`src/rtl/bwe_pkg.sv`:
```
// rtl/bwe_pkg.sv - shared state encoding and default train parameters for the probe-train judge.
package bwe_pkg;

    typedef enum logic [1:0] {
        IDLE       = 2'd0,
        WAIT_FIRST = 2'd1,
        MEASURE    = 2'd2,
        REPORT     = 2'd3
    } state_e;

    localparam int PKT_NUMBER   = 4;
    localparam int SENDER_IPD   = 10;
    localparam int TOTAL_CYCLES = 162;

endpackage

```
`src/rtl/ipd_meter.sv`:
```
// rtl/ipd_meter.sv - saturating inter-packet-delay timer; exposes the running delay as a sample on arrival.
module ipd_meter #(
    parameter int W = 32
) (
    input  logic         clk,
    input  logic         rst,
    input  logic         clear_i,
    input  logic         first_i,
    input  logic         enable_i,
    input  logic         arrival_i,
    output logic [W-1:0] sample_o,
    output logic         sample_valid_o
);

    logic [W-1:0] timer_q;
    logic [W-1:0] timer_d;

    // Reloading 1 on an arrival makes the timer equal the edge-to-edge distance at the next arrival.
    always_comb begin
        timer_d = timer_q;
        if (clear_i) begin
            timer_d = '0;
        end else if (first_i) begin
            timer_d = W'(1);
        end else if (enable_i) begin
            if (arrival_i) begin
                timer_d = W'(1);
            end else if (timer_q != '1) begin
                timer_d = timer_q + W'(1);
            end
        end
    end

    always_ff @(posedge clk or posedge rst) begin
        if (rst) begin
            timer_q <= '0;
        end else begin
            timer_q <= timer_d;
        end
    end

    assign sample_o       = timer_q;
    assign sample_valid_o = enable_i & arrival_i;

endmodule

```
`src/rtl/bwe_train_judge.sv`:
```
// rtl/bwe_train_judge.sv - measures one probe train's receive IPDs and issues a congested/timeout verdict.
module bwe_train_judge #(
    parameter int PKT_NUMBER      = bwe_pkg::PKT_NUMBER,
    parameter int SENDER_IPD      = bwe_pkg::SENDER_IPD,
    parameter int TOTAL_CYCLES    = bwe_pkg::TOTAL_CYCLES,
    parameter int DISPERSE_THRESH = 3,
    parameter int W               = 32
) (
    input  logic         clk,
    input  logic         rst,
    input  logic         start,
    input  logic         pktArrival,
    output logic         busy,
    output logic         result_valid,
    output logic [W-1:0] disp_cnt,
    output logic [W-1:0] ipd_sum,
    output logic [W-1:0] ipd_max,
    output logic [W-1:0] pkt_seen,
    output logic         congested,
    output logic         timeout
);
    import bwe_pkg::*;

    state_e       state_q;
    state_e       state_d;
    logic [W-1:0] win_timer_q, win_timer_d;
    logic [W-1:0] disp_cnt_q,  disp_cnt_d;
    logic [W-1:0] ipd_sum_q,   ipd_sum_d;
    logic [W-1:0] ipd_max_q,   ipd_max_d;
    logic [W-1:0] pkt_seen_q,  pkt_seen_d;
    logic         congested_q, congested_d;
    logic         timeout_q,   timeout_d;

    logic         accept;
    logic         in_window;
    logic         first_arr;
    logic [W-1:0] win_inc;
    logic         window_done;
    logic         train_done;
    logic         report_now;
    logic [W-1:0] sample;
    logic         sample_valid;
    logic [W:0]   sum_ext;

    assign accept      = (state_q == IDLE) && start;
    assign in_window   = (state_q == WAIT_FIRST) || (state_q == MEASURE);
    assign first_arr   = (state_q == WAIT_FIRST) && pktArrival;
    assign win_inc     = (win_timer_q == '1) ? win_timer_q : win_timer_q + W'(1);
    assign window_done = in_window && (win_inc >= W'(TOTAL_CYCLES));
    assign train_done  = sample_valid && ((pkt_seen_q + W'(1)) == W'(PKT_NUMBER));
    // A final arrival on the expiry edge still completes the train, so it wins over the timeout.
    assign report_now  = in_window && (train_done || window_done);

    ipd_meter #(.W(W)) u_ipd_meter (
        .clk            (clk),
        .rst            (rst),
        .clear_i        (accept),
        .first_i        (first_arr),
        .enable_i       (state_q == MEASURE),
        .arrival_i      (pktArrival),
        .sample_o       (sample),
        .sample_valid_o (sample_valid)
    );

    always_ff @(posedge clk or posedge rst) begin
        if (rst) begin
            state_q <= IDLE;
        end else begin
            state_q <= state_d;
        end
    end

    always_comb begin
        state_d = state_q;
        unique case (state_q)
            IDLE:       if (accept)          state_d = WAIT_FIRST;
            WAIT_FIRST: if (window_done)     state_d = REPORT;
                        else if (first_arr)  state_d = MEASURE;
            MEASURE:    if (report_now)      state_d = REPORT;
            REPORT:                          state_d = IDLE;
            default:                         state_d = IDLE;
        endcase
    end

    always_comb begin
        busy         = (state_q != IDLE);
        result_valid = (state_q == REPORT);
    end

    always_comb begin
        win_timer_d = win_timer_q;
        disp_cnt_d  = disp_cnt_q;
        ipd_sum_d   = ipd_sum_q;
        ipd_max_d   = ipd_max_q;
        pkt_seen_d  = pkt_seen_q;
        congested_d = congested_q;
        timeout_d   = timeout_q;
        sum_ext     = {1'b0, ipd_sum_q} + {1'b0, sample};
        if (accept) begin
            win_timer_d = '0;
            disp_cnt_d  = '0;
            ipd_sum_d   = '0;
            ipd_max_d   = '0;
            pkt_seen_d  = '0;
            congested_d = 1'b0;
            timeout_d   = 1'b0;
        end else if (in_window) begin
            win_timer_d = win_inc;
            if (first_arr) begin
                pkt_seen_d = W'(1);
            end else if (sample_valid) begin
                disp_cnt_d = disp_cnt_q + W'(sample >= W'(SENDER_IPD));
                ipd_sum_d  = sum_ext[W] ? '1 : sum_ext[W-1:0];
                ipd_max_d  = (sample > ipd_max_q) ? sample : ipd_max_q;
                pkt_seen_d = pkt_seen_q + W'(1);
            end
            if (report_now) begin
                timeout_d   = !train_done;
                congested_d = (disp_cnt_d >= W'(DISPERSE_THRESH));
            end
        end
    end

    always_ff @(posedge clk or posedge rst) begin
        if (rst) begin
            win_timer_q <= '0;
            disp_cnt_q  <= '0;
            ipd_sum_q   <= '0;
            ipd_max_q   <= '0;
            pkt_seen_q  <= '0;
            congested_q <= 1'b0;
            timeout_q   <= 1'b0;
        end else begin
            win_timer_q <= win_timer_d;
            disp_cnt_q  <= disp_cnt_d;
            ipd_sum_q   <= ipd_sum_d;
            ipd_max_q   <= ipd_max_d;
            pkt_seen_q  <= pkt_seen_d;
            congested_q <= congested_d;
            timeout_q   <= timeout_d;
        end
    end

    assign disp_cnt  = disp_cnt_q;
    assign ipd_sum   = ipd_sum_q;
    assign ipd_max   = ipd_max_q;
    assign pkt_seen  = pkt_seen_q;
    assign congested = congested_q;
    assign timeout   = timeout_q;

endmodule
```
`config.mk`:
```
export PLATFORM = asap7
export DESIGN_NAME = bwe_train_judge
export DESIGN_NICKNAME = d
export VERILOG_FILES = /design/src/rtl/bwe_pkg.sv /design/src/rtl/ipd_meter.sv /design/src/rtl/bwe_train_judge.sv
export SDC_FILE = /design/constraint.sdc
export NUM_CORES = 1
export LEC_CHECK = 0
export BUFFER_PORTS_ARGS = -buffer_cell BUFx2_ASAP7_75t_R
export CORE_UTILIZATION = 25
export CORNER = BC
export CTS_BUF_LIST = BUFx4_ASAP7_75t_R BUFx8_ASAP7_75t_R
export DETAILED_ROUTE_END_ITERATION = 10
export SKIP_LAST_GASP = 1
export SYNTH_ARGS = -nofsm -noshare
export SYNTH_HDL_FRONTEND = slang
export SYNTH_HIERARCHICAL = 1
export SYNTH_MINIMUM_KEEP_SIZE = 0
export SYNTH_SLANG_ARGS = --single-unit
```
`constraint.sdc`:
```
# times in ps, capacitances in fF
create_clock -name clk -period 880 [get_ports clk]
set_input_delay 176 -clock clk [delete_from_list [all_inputs] [get_ports clk]]
set_output_delay 176 -clock clk [all_outputs]
set_load 5 [all_outputs]
```
# Word level (Yosys, flattened, before mapping)
# Cells that the tools add are included.
[word_totals]
register_bits = 196
latch_bits = 0
ram_bits = 0
rom_bits = 0
input_bits = 4
output_inout_bits = 132
wordCells = 91
mem_count = 0
[classes]
add_sub_neg = 5
mul = 0
div_mod_pow = 0
n_lt_le_gt_ge = 4
n_eq_ne = 10
n_shift = 0
mux = 39
bitwise = 1
reduce_logical = 23
[op_table]
columns = ["op", "n"]
rows = [
  ["$mux W32", 28],
  ["$add A32 B1 Y32 const B", 3],
  ["$add A32 B32 Y33", 1],
  ["$add A32 B1 Y32", 1],
  ["$eq A32 B3 Y1 const B", 1],
  ["$eq A32 B32 Y1 const B", 1],
  ["$ge A32 B2 Y1 const B", 1],
  ["$ge A32 B4 Y1 const B", 1],
  ["$ge A32 B8 Y1 const B", 1],
  ["$gt A32 B32 Y1", 1],
  ["$ne A32 B32 Y1 const B", 1],
  ["$reduce_bool A2 Y1", 5],
  ["$mux W2", 4],
  ["$pmux W2 S4", 1],
  ["$mux W1", 6],
  ["$ne A2 B2 Y1 const B", 3],
  ["$reduce_and A2 Y1", 3],
  ["$reduce_and A3 Y1", 2],
  ["$reduce_bool A3 Y1", 2],
  ["$logic_and A1 B1 Y1", 5],
  ["$eq A2 B2 Y1 const B", 2],
  ["$reduce_and A4 Y1", 1],
  ["$reduce_bool A4 Y1", 1],
  ["$ne A3 B3 Y1 const B", 1],
  ["other kinds (5)", 6],
]

# Depth between registers and ports, before layout
# Gate-level depths: netlist of run 1.
[depth]
word_depth = 10
depth_mapped = 15
depth_no_buf = 14

# Hierarchy
# Netlist of run 1, hierarchy kept.
[by_module_without_submodules]
columns = ["mod", "instances", "cells_each", "area_per_inst_um2", "seq_area_each_um2"]
rows = [
  ["bwe_train_judge", 1, 1425, 186.201, 62.169],
  ["ipd_meter", 1, 251, 32.484, 12.131],
]

# Worst setup path before layout of run 1
# OpenSTA, ideal clock, no wires.
[synth_timing]
path_kind = "input port to flip-flop"
start = "in pktArrival"
end = "reg congested_q, in the netlist congested"
setup_ps = 5.2
arrival_time_ps = 434.2
t_required_ps = 874.8
slack_ps = 440.6
stages = 10
n_path_buf = 0
cell_sequence = "AND2x2 -> INVx1 -> OR5x1 -> OR4x1 -> OR5x1 -> XNOR2x1 -> OR5x1 -> OR5x1 -> OR4x1 -> OA21x2"
[synth_between]
elab_chain_cells = 9
[synth_rtl]
columns = ["item", "line_no", "text"]
rows = [
  ["from (decl)", "bwe_train_judge.sv:12", "input logic pktArrival,"],
  ["$and A1 B1 Y1", "ipd_meter.sv:43", "assign sample_valid_o = enable_i & arrival_i;"],
  ["$mux W32", "bwe_train_judge.sv:111", "end else if (sample_valid) begin"],
  ["$mux W32", "bwe_train_judge.sv:109", "if (first_arr) begin"],
  ["$mux W32", "bwe_train_judge.sv:107", "end else if (in_window) begin"],
  ["$mux W32", "bwe_train_judge.sv:99", "if (accept) begin"],
  ["$ge A32 B2 Y1", "bwe_train_judge.sv:119", "congested_d = (disp_cnt_d >= W'(DISPERSE_THRESH));"],
  ["$mux W1", "bwe_train_judge.sv:117", "if (report_now) begin"],
  ["$mux W1", "bwe_train_judge.sv:107", ""],
  ["$mux W1", "bwe_train_judge.sv:99", ""],
  ["to (signal assigned)", "bwe_train_judge.sv:139", "congested_q <= congested_d;"],
  ["to (decl)", "bwe_train_judge.sv:31", "logic congested_q, congested_d;"],
]
# Parallel ways exist; a longest one is shown, timed or not. The select of a mux whose other input is x is not followed.
# A chain may end at the register's enable or synchronous reset.

# Worst setup path in the final report of run 1
[layout_timing]
start = "in start"
end = "reg u_ipd_meter.timer_q[30], in the netlist u_ipd_meter/sample_o[30]"
[layout_between]
elab_chain_cells = 3
[layout_rtl]
columns = ["item", "line_no", "text"]
rows = [
  ["from (decl)", "bwe_train_judge.sv:11", "input logic start,"],
  ["$logic_and A1 B1 Y1 (*)", "bwe_train_judge.sv:45", "assign accept = (state_q == IDLE) && start;"],
  ["$reduce_bool A4 Y1 (no source line) / $reduce_bool A3 Y1 (equally long branches)", "n/a", ""],
  ["$reduce_and A2 Y1 (no source line)", "n/a", ""],
  ["to (signal assigned)", "ipd_meter.sv:38", "timer_q <= timer_d;"],
  ["to (decl)", "ipd_meter.sv:15", "logic [W-1:0] timer_q;"],
]
# Every way passes the cells marked *; elsewhere a longest branch is shown, timed or not.

==> flow_summary.rst, run 1 <==
.. list-table::
   :header-rows: 1

   * - Metric
     - Value
   * - Largest cells by area after synthesis
     - DFFASRHQNx1_ASAP7_75t_R (34%), XNOR2x2_ASAP7_75t_R (6.2%), AO21x1_ASAP7_75t_R (5.8%)
   * - Minimum clock period after layout
     - 524.9 ps
   * - Die span in y
     - 31.58 um
   * - Yosys Warn Count
     - 33
   * - Detailed-route vias per instance
     - 7.803
   * - Element type at the critical path start
     - input pin
   * - Portion of the post-synthesis area used by sequential elements
     - 0.3398
   * - Prevailing post-synth register cell
     - DFFASRHQNx1_ASAP7_75t_R
   * - Largest net degree at the start of global routing
     - 63
   * - Depth of the worst hold-timing path
     - 1
   * - Total wire length
     - 5689 um
   * - # Post-CTS Setup Buffers
     - 0
   * - Routed wire length per instance
     - 2.577 um
   * - Layout cell share with drive strength beyond 1
     - 0.2636
   * - Total congestion overflow after global routing
     - 0
   * - Share of synthesized registers carrying an async set or reset
     - 1.000
   * - Clock-pin slew on the worst setup and hold paths
     - 17 ps
   * - RSZ-0062 raised after global routing
     - no
   * - Antenna cell count
     - 0
   * - Final setup viols
     - 0
   * - Resize count post-CTS
     - 0
   * - Horizontal die dimension
     - 31.58 um
   * - Clock tree sinks
     - 196
   * - TritonCTS buffer count
     - 17
   * - Path category of the worst min-delay check
     - reg -> reg
   * - Status
     - finished, final reports clean
   * - Cell at the root of the clock tree
     - BUFx8_ASAP7_75t_R
   * - Power density cells
     - 5443 nW/um2
   * - Setup TNS after final layout
     - 0 ps
   * - TritonCTS clock tree
     - done
   * - Worst path arrival time
     - 561 ps
   * - Area leader, netlist
     - DFFASRHQNx1_ASAP7_75t_R
   * - Fill cells
     - 3,963
   * - Endpoint kind of the worst setup timing path
     - flop
   * - Capture instance of the worst register-to-register path
     - ipd_sum[10]
   * - Hold violation total from the final report
     - 0
   * - Area of all placed cells without fillers
     - 243.0 um2
   * - Number of rows in the core area
     - 109
   * - Worst EP required
     - 916 ps
   * - Placed wire-length estimate
     - 4156 um
   * - Number of H-tree levels
     - 4
   * - Crit path kind
     - in -> reg
   * - Maximum Capacitance Violations
     - 0
   * - Number of primary I/O pins
     - 136
   * - Detail Route Antenna Nets
     - 0
   * - Final-layout worst hold slack
     - 42.41 ps
   * - Slack of the worst reg-to-reg path
     - 391 ps
   * - Placed instance area
     - 236.9 um2
   * - Power, Total
     - 0.001323 W
   * - Peak Freq
     - 1.905 GHz
   * - Placeable Area
     - 869.3 um2
   * - Worst vdd ir
     - 0.001907 V
   * - Number of vias after detailed routing
     - 17,230
   * - Area fraction of the dominant cell type after synthesis
     - 0.3398
   * - Via count of the first global-routing pass
     - 15,220
   * - Lkg Pwr
     - 132.5 nW
   * - Gate Count Post-Synth
     - 1,676
   * - Critical register-to-register path startpoint
     - u_ipd_meter/sample_o[17]
   * - Number of nets in the layout
     - 1,927
   * - Worst skew pair latency
     - 54 ps
   * - Input/output buffers
     - 135
   * - Number of cells on the worst reg-to-reg path
     - 12
   * - Min-delay src
     - pkt_seen[4]
   * - Part of the cycle the worst path needs
     - 0.5965
   * - Cell Area, Synth
     - 218.7 um2
   * - Worst setup path startpoint
     - start
   * - Global-route wire length before repair
     - 8568 um
   * - Routability congestion estimate
     - 0.5803
   * - Synth Area per Inst
     - 0.1305 um2
   * - Number of DRC violations after detailed routing
     - 0
   * - CP max FO
     - 48
   * - Max-slew violations
     - 0
   * - Layout overhead on the synthesized area
     - 11.11%
   * - Max Buffers Root-to-Sink
     - 2
   * - Headroom to the max-slew limit
     - 0.2917
   * - Flops & latches, synth
     - 196
   * - 1st-iter DRT viols
     - 404
   * - Worst slew pin tran
     - 226.7 ps
   * - Overall die area
     - 997.0 um2
   * - First-pass detailed-route iteration total
     - 4
   * - Worst Clk Skew
     - 4.976 ps
   * - Distinct cell type count of the synthesized netlist
     - 44
   * - Hold-fix buffers at CTS
     - 0
   * - Total GRT Usage
     - 0.06743
   * - Worst min-delay path endpoint
     - pkt_seen[4]
   * - Initial core utilization
     - 0.2516
-- cell usage in the layout, fill, tap and decap left out, types with 69 or more instances in the layout --
cell	Yosys	layout
OAI21x1_ASAP7_75t_R	96	96
TIEHIx1_ASAP7_75t_R	2	196
OR4x1_ASAP7_75t_R	69	69
AO22x1_ASAP7_75t_R	82	82
AO21x1_ASAP7_75t_R	145	145
OR3x1_ASAP7_75t_R	79	78
BUFx2_ASAP7_75t_R	87	135
XNOR2x2_ASAP7_75t_R	85	85
DFFASRHQNx1_ASAP7_75t_R	196	196
INVx1_ASAP7_75t_R	236	235
-- cell families after synthesis --
group           after synthesis  share of synthesized area
other cells                   2                  0.0004000
compound gates              513                     0.2658
buf+inv                     344                    0.08674
fa+ha+maj                    32                    0.01953
flops                       196                     0.3398
simple gates                478                     0.2062
xor+xnor                    111                    0.08154
-- cells in the mapped netlist (52+ instances only) --
cell type,n
AO22x1_ASAP7_75t_R,82
INVx1_ASAP7_75t_R,236
AO21x1_ASAP7_75t_R,145
DFFASRHQNx1_ASAP7_75t_R,196
OA21x2_ASAP7_75t_R,60
BUFx2_ASAP7_75t_R,87
XNOR2x2_ASAP7_75t_R,85
OR4x1_ASAP7_75t_R,69
OR3x1_ASAP7_75t_R,79
AND2x2_ASAP7_75t_R,52
NAND2x1_ASAP7_75t_R,66
OAI21x1_ASAP7_75t_R,96
-- critical path, stage by stage --
cell                 delay (ps)
BUFx2_ASAP7_75t_R            13
INVx1_ASAP7_75t_R             6
OR2x2_ASAP7_75t_R            26
INVx1_ASAP7_75t_R            10
BUFx3_ASAP7_75t_R            30
OR3x1_ASAP7_75t_R            85
OR5x1_ASAP7_75t_R            40
OA31x2_ASAP7_75t_R           82
NAND2x2_ASAP7_75t_R          38
OAI22x1_ASAP7_75t_R          21
-- where the power goes --
part / switching (W) / internal, W / total (W)
Combinational: 0.000438 / 0.000301 / 0.000739
Clock: 0.000147 / 0.000102 / 0.000250
Sequential: 0.0000733 / 0.000260 / 0.000333
Total: 0.000658 / 0.000664 / 0.00132
-- worst max-delay path by stage --
stage | end | cells after the start
after floorplan | congested | 1
after global placement | u_ipd_meter/sample_o[30] | 10
after detailed placement | u_ipd_meter/sample_o[30] | 10
after CTS | u_ipd_meter/sample_o[31] | 10
after global routing | u_ipd_meter/sample_o[30] | 10
final | u_ipd_meter/sample_o[30] | 10
-- per-stage QoR --
step / cells / worst slack (ps) / util
after floorplan: 1870 / 395.8 / -
after global placement: 2176 / 322.6 / 0.2725
after detailed placement: 2176 / 319.8 / 0.2725
after CTS: 2208 / 376.3 / 0.2795
after global routing: 2208 / 354.4 / 0.2795
final: 2208 / 355.1 / 0.2795
-- registers in the layout, summed over array words and instances (netlist names) --
name / count
congested: 1
u_ipd_meter/sample_o: 32
state_q: 2
disp_cnt: 32
timeout: 1
ipd_sum: 32
ipd_max: 32
pkt_seen: 32
win_timer_q: 32
-- final cells by class --
type,count,area (um2),share of cell area
Clock inverter,15,3.106,0.01278
Timing Repair Buffer,141,10.37,0.04266
Inverter,236,10.35,0.04260
Multi-Input combinational cell,1134,125.3,0.5159
Tap cell,273,7.961,0.03276
Sequential cell,196,74.30,0.3058
Clock buffer,17,2.974,0.01224
Tie cell,196,8.573,0.03528
-- layer usage --
layer / routed length [um] / GRT usage
M2: 2133 / 0.1516
M3: 2891 / 0.1413
M4: 518 / 0.01897
M5: 145 / 0.01529
M6: 0 / 0
M7: 0 / 0
Note: power is estimated with default switching activity, not from simulation.
==> run 2: changes to the inputs <==
==> constraint.sdc (replaced) <==
# times in ps, capacitances in fF
create_clock -name clk -period 525 [get_ports clk]
set_input_delay 105 -clock clk [delete_from_list [all_inputs] [get_ports clk]]
set_output_delay 105 -clock clk [all_outputs]
set_load 5 [all_outputs]
==> flow_summary.rst, run 2 (synthesized netlist as in run 1, its figures left out) <==
.. list-table::
   :header-rows: 1

   * - Metric
     - Value
   * - Worst slew pin tran
     - 212.0 ps (-14.66 ps)
   * - Placed instance area
     - 238.2 um2 (+0.53%)
   * - Routed wire length per instance
     - 2.635 um (+2.3%)
   * - Buffers & Inverters on Critical Path
     - 1 (-3)
   * - Number of H-tree levels
     - 4 (unchanged)
   * - Number of nets in the layout
     - 1,938 (+0.57%)
   * - Lkg Pwr
     - 134.0 nW (+1.2%)
   * - Input/output buffers
     - 135 (unchanged)
   * - Maximum Capacitance Violations
     - 0 (unchanged)
   * - Worst vdd ir
     - 0.004896 V (+160%)
   * - Number of primary I/O pins
     - 136 (unchanged)
   * - Number of DRC violations after detailed routing
     - 0 (unchanged)
   * - Overall die area
     - 997.0 um2 (unchanged)
   * - Delay of the slowest critical-path stage
     - 53 ps (-32 ps)
   * - First-pass detailed-route iteration total
     - 4 (unchanged)
   * - 1st-iter DRT viols
     - 405 (+0.25%)
   * - Setup TNS after final layout
     - 0 ps (unchanged)
   * - Clock-pin slew on the worst setup and hold paths
     - 16 ps (about the same)
   * - Commonest non-fill, non-tap cell in the layout
     - INVx1_ASAP7_75t_R
   * - Worst EP required
     - 575 ps (-342 ps)
   * - Total GRT Usage
     - 0.06959 (+0.002157)
   * - CP max FO
     - 13 (-73%)
   * - Via count of the first global-routing pass
     - 15,340 (+0.76%)
   * - Resize count post-CTS
     - 0 (unchanged)
   * - Flop pwr share
     - 0.251 (about the same)
   * - Fill cells
     - 3,970 (+0.18%)
   * - Headroom to the max-slew limit
     - 0.3375 (+0.04582)
   * - Most repeated library cell on the critical path
     - OR4x1_ASAP7_75t_R
   * - Global-route wire length before repair
     - 8820 um (+2.9%)
   * - Largest net degree at the start of global routing
     - 75 (+19%)
   * - Die span in y
     - 31.58 um (unchanged)
   * - Placed wire-length estimate
     - 4337 um (+4.4%)
   * - Antenna cell count
     - 0 (unchanged)
   * - Power, Total
     - 0.002226 W (+68%)
   * - Clk network pwr share
     - 0.192 (+0.003)
   * - # Post-CTS Setup Buffers
     - 0 (unchanged)
   * - Total wire length
     - 5848 um (+2.8%)
   * - Detailed-route vias per instance
     - 7.753 (-0.65%)
   * - Initial core utilization
     - 0.2516 (unchanged)
   * - Number of vias after detailed routing
     - 17,200 (-0.15%)
   * - Max Buffers Root-to-Sink
     - 2 (unchanged)
   * - Hold-fix buffers at CTS
     - 0 (unchanged)
   * - Worst path arrival time
     - 485 ps (-76 ps)
   * - Total area of multi-input combinational cells
     - 125.3 um2 (unchanged)
   * - Area of all placed cells without fillers
     - 243.9 um2 (+0.40%)
   * - TritonCTS clock tree
     - done
   * - Routability congestion estimate
     - 0.5845 (+0.72%)
   * - Cell at the root of the clock tree
     - BUFx8_ASAP7_75t_R
   * - Power density cells
     - 9126 nW/um2 (+68%)
   * - RSZ-0062 raised after global routing
     - no
   * - Path category of the worst min-delay check
     - reg -> reg
   * - Cells along the critical path
     - INVx1 > OR4x1 > NOR2x1 > AND4x1 > OR3x1 > OR4x1 > OR4x1 > XNOR2x2 > OR5x1 > OR5x1 > OR4x1 > OA21x2
   * - Number of rows in the core area
     - 109 (unchanged)
   * - Endpoint kind of the worst setup timing path
     - flop
   * - Worst skew pair latency
     - 55 ps (about the same)
   * - Switching power
     - 0.001103 W (+67%)
   * - Layout cell share with drive strength beyond 1
     - 0.2677 (+0.004163)
   * - Max-slew violations
     - 0 (unchanged)
   * - Clock tree sinks
     - 196 (unchanged)
   * - Horizontal die dimension
     - 31.58 um (unchanged)
   * - FF/Latch Area
     - 74.30 um2 (unchanged)
   * - Slowest CP cell
     - OR3x1_ASAP7_75t_R
   * - TritonCTS buffer count
     - 17 (unchanged)
   * - Crit path kind
     - reg -> reg
   * - Dominant delay contributor by cell family on the critical path
     - simple AND/OR/NAND/NOR gates
   * - Peak Freq
     - 2.296 GHz
   * - Number of non-filler instances in the completed layout
     - 2,219 (+0.50%)
   * - Total congestion overflow after global routing
     - 0 (unchanged)
   * - Internal portion of total power
     - 0.001123 W (+69%)
   * - Post-Route Utilization
     - 0.2806 (+0.001107)
   * - Element type at the critical path start
     - flop
   * - Worst Clk Skew
     - 5.933 ps (+0.9568 ps)
   * - Minimum clock period after layout
     - 435.5 ps
   * - Share of total power consumed by net switching
     - 0.4953 (-0.002656)
   * - Placeable Area
     - 869.3 um2 (unchanged)
   * - Share of power burned in combinational logic
     - 0.557 (-0.002)
   * - Part of the cycle the worst path needs
     - 0.8295
   * - Cell count after placement
     - 2,187 (+0.51%)
   * - Hold violation total from the final report
     - 0 (unchanged)
   * - Layout overhead on the synthesized area
     - 11.55%
   * - Status
     - finished, final reports clean
   * - Detail Route Antenna Nets
     - 0 (unchanged)
   * - Leading cell types in the layout, fill and taps excluded
     - INVx1_ASAP7_75t_R (235), DFFASRHQNx1_ASAP7_75t_R (196), TIEHIx1_ASAP7_75t_R (196)
   * - Final setup viols
     - 0 (unchanged)
-- run 2: power by group through the flow --
stage               clock network [W]  logic (W)  registers (W)
global placement                    0    0.00123       0.000566
floorplan                           0    0.00116       0.000508
detailed placement                  0    0.00124       0.000567
global route                 0.000453    0.00129       0.000566
CTS                          0.000435    0.00124       0.000558
finish                       0.000428    0.00124       0.000558
-- run 2: worst paths after layout --
kind                                     startpoint              to  slack, ps  cells after the start
min in group asynchronous                       rst  win_timer_q[2]         67                      2
hold / removal                          pkt_seen[4]     pkt_seen[4]         43                      1
setup reg to reg           u_ipd_meter/sample_o[13]       congested         89                     12
hold reg to reg                         pkt_seen[4]     pkt_seen[4]         43                      1
setup / recovery           u_ipd_meter/sample_o[13]       congested         89                     12
max in group asynchronous                       rst     ipd_sum[15]        374                      3
-- run 2: stage by stage --
stage	hold slack [ps]	setup slack [ps]
6_report	43.46	89.49
5_1_grt	44.73	80.81
4_1_cts	43.71	94.07
3_5_place_dp	43.52	93.43
3_3_place_gp	41.98	95.25
2_1_floorplan	40.55	111.8
-- run 2: final cells by class --
type,count,area share
clock inverters,12,0.009384
inverters,236,0.04244
tie cells,196,0.03514
flip-flops and latches,196,0.3046
clock buffers,20,0.01434
well taps,273,0.03263
multi-input cells,1134,0.5138
repair buffers,152,0.04764
-- run 2: routing by layer --
metal / track usage / vias up / wire length, um
M6: 0 / 0 / 0
M7: 0 / - / 0
M1: - / 6195 / -
M2: 0.1600 / 9840 / 2246
M5: 0.01325 / 0 / 121
M4: 0.01993 / 128 / 505
M3: 0.1444 / 1040 / 2974
==> run 3: changes to the inputs <==
--- a/config.mk
+++ b/config.mk
@@ -5,6 +5,7 @@
 export SDC_FILE = /design/constraint.sdc
 export NUM_CORES = 1
 export LEC_CHECK = 0
+export ABC_AREA = 1
 export BUFFER_PORTS_ARGS = -buffer_cell BUFx2_ASAP7_75t_R
 export CORE_UTILIZATION = 25
 export CORNER = BC
==> constraint.sdc (replaced) <==
# times in ps, capacitances in fF
create_clock -name clk -period 410 [get_ports clk]
set_input_delay 82 -clock clk [delete_from_list [all_inputs] [get_ports clk]]
set_output_delay 82 -clock clk [all_outputs]
set_load 5 [all_outputs]
==> flow_summary.rst, run 3 <==
.. list-table::
   :header-rows: 1

   * - Metric
     - Value
   * - Overall die area
     - 1169 um2 (+17%)
   * - Delay of the slowest critical-path stage
     - 56 ps (+3 ps)
   * - Share of synthesized registers carrying an async set or reset
     - 1.000 (unchanged)
   * - Worst skew pair latency
     - 54 ps (about the same)
   * - Post-Route Utilization
     - 0.2805 (about the same)
   * - # Post-CTS Setup Buffers
     - 0 (unchanged)
   * - Flops & latches, synth
     - 196 (unchanged)
   * - Detail Route Antenna Nets
     - 0 (unchanged)
   * - Total wire length
     - 6554 um (+12%)
   * - Number of rows in the core area
     - 118 (+8.3%)
   * - Cell at the root of the clock tree
     - BUFx8_ASAP7_75t_R
   * - Headroom to the max-slew limit
     - 0.3015 (-0.03602)
   * - Final-layout worst hold slack
     - 38.20 ps (-5.258 ps)
   * - Placed wire-length estimate
     - 5197 um (+20%)
   * - Crit path setup slack, layout
     - 37.12 ps (-52.37 ps)
   * - Dominant delay contributor by cell family on the critical path
     - simple AND/OR/NAND/NOR gates
   * - Resize count post-CTS
     - 0 (unchanged)
   * - Area of all placed cells without fillers
     - 287.2 um2 (+18%)
   * - Total area of multi-input combinational cells
     - 161.6 um2 (+29%)
   * - Worst-case setup slack after placement
     - 43.46 ps (-49.98 ps)
   * - Hold violation total from the final report
     - 0 (unchanged)
   * - Die span in y
     - 34.19 um (+8.3%)
   * - Setup TNS after final layout
     - 0 ps (unchanged)
   * - Number of DRC violations after detailed routing
     - 0 (unchanged)
   * - Largest net degree at the start of global routing
     - 49 (-35%)
   * - Portion of the post-synthesis area used by sequential elements
     - 0.2869 (-0.05290)
   * - Element type at the critical path start
     - flop
   * - Worst vdd ir
     - 0.007011 V (+43%)
   * - CP max FO
     - 10 (-3)
   * - Detailed-route vias per instance
     - 7.054 (-9.0%)
   * - Cell Area, Synth
     - 259.0 um2 (+18%)
   * - Worst Clk Skew
     - 4.323 ps (-1.610 ps)
   * - Input/output buffers
     - 135 (unchanged)
   * - Distinct cell type count of the synthesized netlist
     - 43 (-2.3%)
   * - Buffers & Inverters on Critical Path
     - 1 (unchanged)
   * - Via count of the first global-routing pass
     - 17,160 (+12%)
   * - Worst path arrival time
     - 413 ps (-72 ps)
   * - Maximum Capacitance Violations
     - 0 (unchanged)
   * - Lkg Pwr
     - 159.9 nW (+19%)
   * - Most common cell in the synthesized netlist
     - INVx1_ASAP7_75t_R
   * - Ranking of synthesized cells by instance count
     - INVx1_ASAP7_75t_R (338), NOR2x1_ASAP7_75t_R (276), NAND2x1_ASAP7_75t_R (238)
   * - First-pass detailed-route iteration total
     - 4 (unchanged)
   * - Commonest non-fill, non-tap cell in the layout
     - INVx1_ASAP7_75t_R
   * - Global-route wire length before repair
     - 9893 um (+12%)
   * - Clock tree sinks
     - 196 (unchanged)
   * - Worst EP required
     - 450 ps (-125 ps)
   * - Synth Area per Inst
     - 0.1242 um2 (-4.8%)
   * - Largest cells by area after synthesis
     - DFFASRHQNx1_ASAP7_75t_R (29%), NOR2x1_ASAP7_75t_R (9.3%), OAI21x1_ASAP7_75t_R (8.6%)
   * - Slowest CP cell
     - DFFASRHQNx1_ASAP7_75t_R
   * - Hold-fix buffers at CTS
     - 0 (unchanged)
   * - Peak Freq
     - 2.682 GHz (+17%)
   * - Max Buffers Root-to-Sink
     - 2 (unchanged)
   * - Total congestion overflow after global routing
     - 0 (unchanged)
   * - Path category of the worst min-delay check
     - reg -> reg
   * - Yosys Warn Count
     - 33 (unchanged)
   * - Placed instance area
     - 282.5 um2 (+19%)
   * - TritonCTS buffer count
     - 17 (unchanged)
   * - Number of H-tree levels
     - 4 (unchanged)
   * - Number of nets in the layout
     - 2,396 (+24%)
   * - Fill cells
     - 4,790 (+21%)
   * - Worst slew pin tran
     - 223.5 ps (+11.53 ps)
   * - Final setup viols
     - 0 (unchanged)
   * - Leading cell types in the layout, fill and taps excluded
     - INVx1_ASAP7_75t_R (337), NOR2x1_ASAP7_75t_R (276), NAND2x1_ASAP7_75t_R (238)
   * - Clock-pin slew on the worst setup and hold paths
     - 14 ps (about the same)
   * - Max-slew violations
     - 0 (unchanged)
   * - Crit path kind
     - reg -> reg
   * - Power density cells
     - 8857 nW/um2 (-2.9%)
   * - Layout overhead on the synthesized area
     - 10.87%
   * - Number of vias after detailed routing
     - 19,040 (+11%)
   * - Gate Count Post-Synth
     - 2,085 (+24%)
   * - Antenna cell count
     - 0 (unchanged)
   * - Area fraction of the dominant cell type after synthesis
     - 0.2869 (-0.05290)
   * - Horizontal die dimension
     - 34.19 um (+8.3%)
   * - Status
     - finished, final reports clean
   * - Total GRT Usage
     - 0.06808 (-0.001513)
   * - TritonCTS clock tree
     - done
   * - FF/Latch Area
     - 74.30 um2 (unchanged)
   * - Area leader, netlist
     - DFFASRHQNx1_ASAP7_75t_R
   * - Cells along the critical path
     - INVx1 > NOR2x1 > NAND2x1 > NOR2x1 > NAND2x1 > OAI21x1 > NOR3x1 > NAND2x1 > XOR2x2 > NAND2x1 > NOR2x1 > NAND3x1 > NOR2x1 > OAI21x1
   * - Prevailing post-synth register cell
     - DFFASRHQNx1_ASAP7_75t_R
   * - RSZ-0062 raised after global routing
     - no
   * - Part of the cycle the worst path needs
     - 0.9095 (+0.07991)
   * - Routed wire length per instance
     - 2.428 um (-7.9%)
   * - Layout cell share with drive strength beyond 1
     - 0.2181 (-0.04967)
   * - Placeable Area
     - 1024 um2 (+18%)
   * - Number of primary I/O pins
     - 136 (unchanged)
   * - Endpoint kind of the worst setup timing path
     - flop
   * - Routability congestion estimate
     - 0.5836 (-0.15%)
   * - Minimum clock period after layout
     - 372.9 ps (-62.63 ps)
   * - 1st-iter DRT viols
     - 383 (-5.4%)
   * - Initial core utilization
     - 0.2530 (+0.001463)
## run 3: cells by family after synthesis
logic type,after synthesis,share of synthesized area
AOI/OAI and AO/OA,458,0.2031
xor gates and xnor gates,113,0.06997
adders and majority gates,16,0.008387
buffers and inverters,436,0.08911
DFF,196,0.2869
other,2,0.0003377
and+or+nand+nor,864,0.3422
## run 3: cell type report
type	instances	share of cell area
Inverter	354	0.05504
Multi-Input combinational cell	1451	0.5626
Timing Repair Buffer	175	0.04747
Sequential cell	196	0.2587
Clock inverter	6	0.001777
Tap cell	296	0.03006
Tie cell	196	0.02985
Clock buffer	25	0.01447
## run 3: power by group
| part | internal [W] | switching (W) |
|---|---|---|
| registers | 0.000524 | 0.0000975 |
| clock network | 0.000268 | 0.000270 |
| logic | 0.000355 | 0.00103 |
## run 3: metal layers
metal / vias up / wire [um] / global-route usage
M2: 10920 / 2691 / 0.1667
M5: 0 / 106 / 0.01215
M3: 926 / 3150 / 0.1346
M1: 7097 / - / -
M4: 98 / 605 / 0.01823
M6: 0 / 0 / 0
M7: - / 0 / 0
## run 3: path summary, 6_finish.rpt
path                                         startpoint             end  slack, ps  depth (start not counted)
worst max-delay path            u_ipd_meter/sample_o[5]       congested         37                         14
worst min-delay path                         ipd_max[0]      ipd_max[0]         38                          1
worst max register to register  u_ipd_meter/sample_o[5]       congested         37                         14
worst min register to register               ipd_max[0]      ipd_max[0]         38                          1
max in group asynchronous                           rst    pkt_seen[25]        264                          3
min in group asynchronous                           rst  win_timer_q[5]         58                          2
## run 3: per-stage QoR
stage               std cells  total power (W)
CTS                      2699         0.002562
detailed placement       2668         0.002021
finish                   2699         0.002543
global placement         2668         0.002021
floorplan                2279         0.001881
global route             2699         0.002638
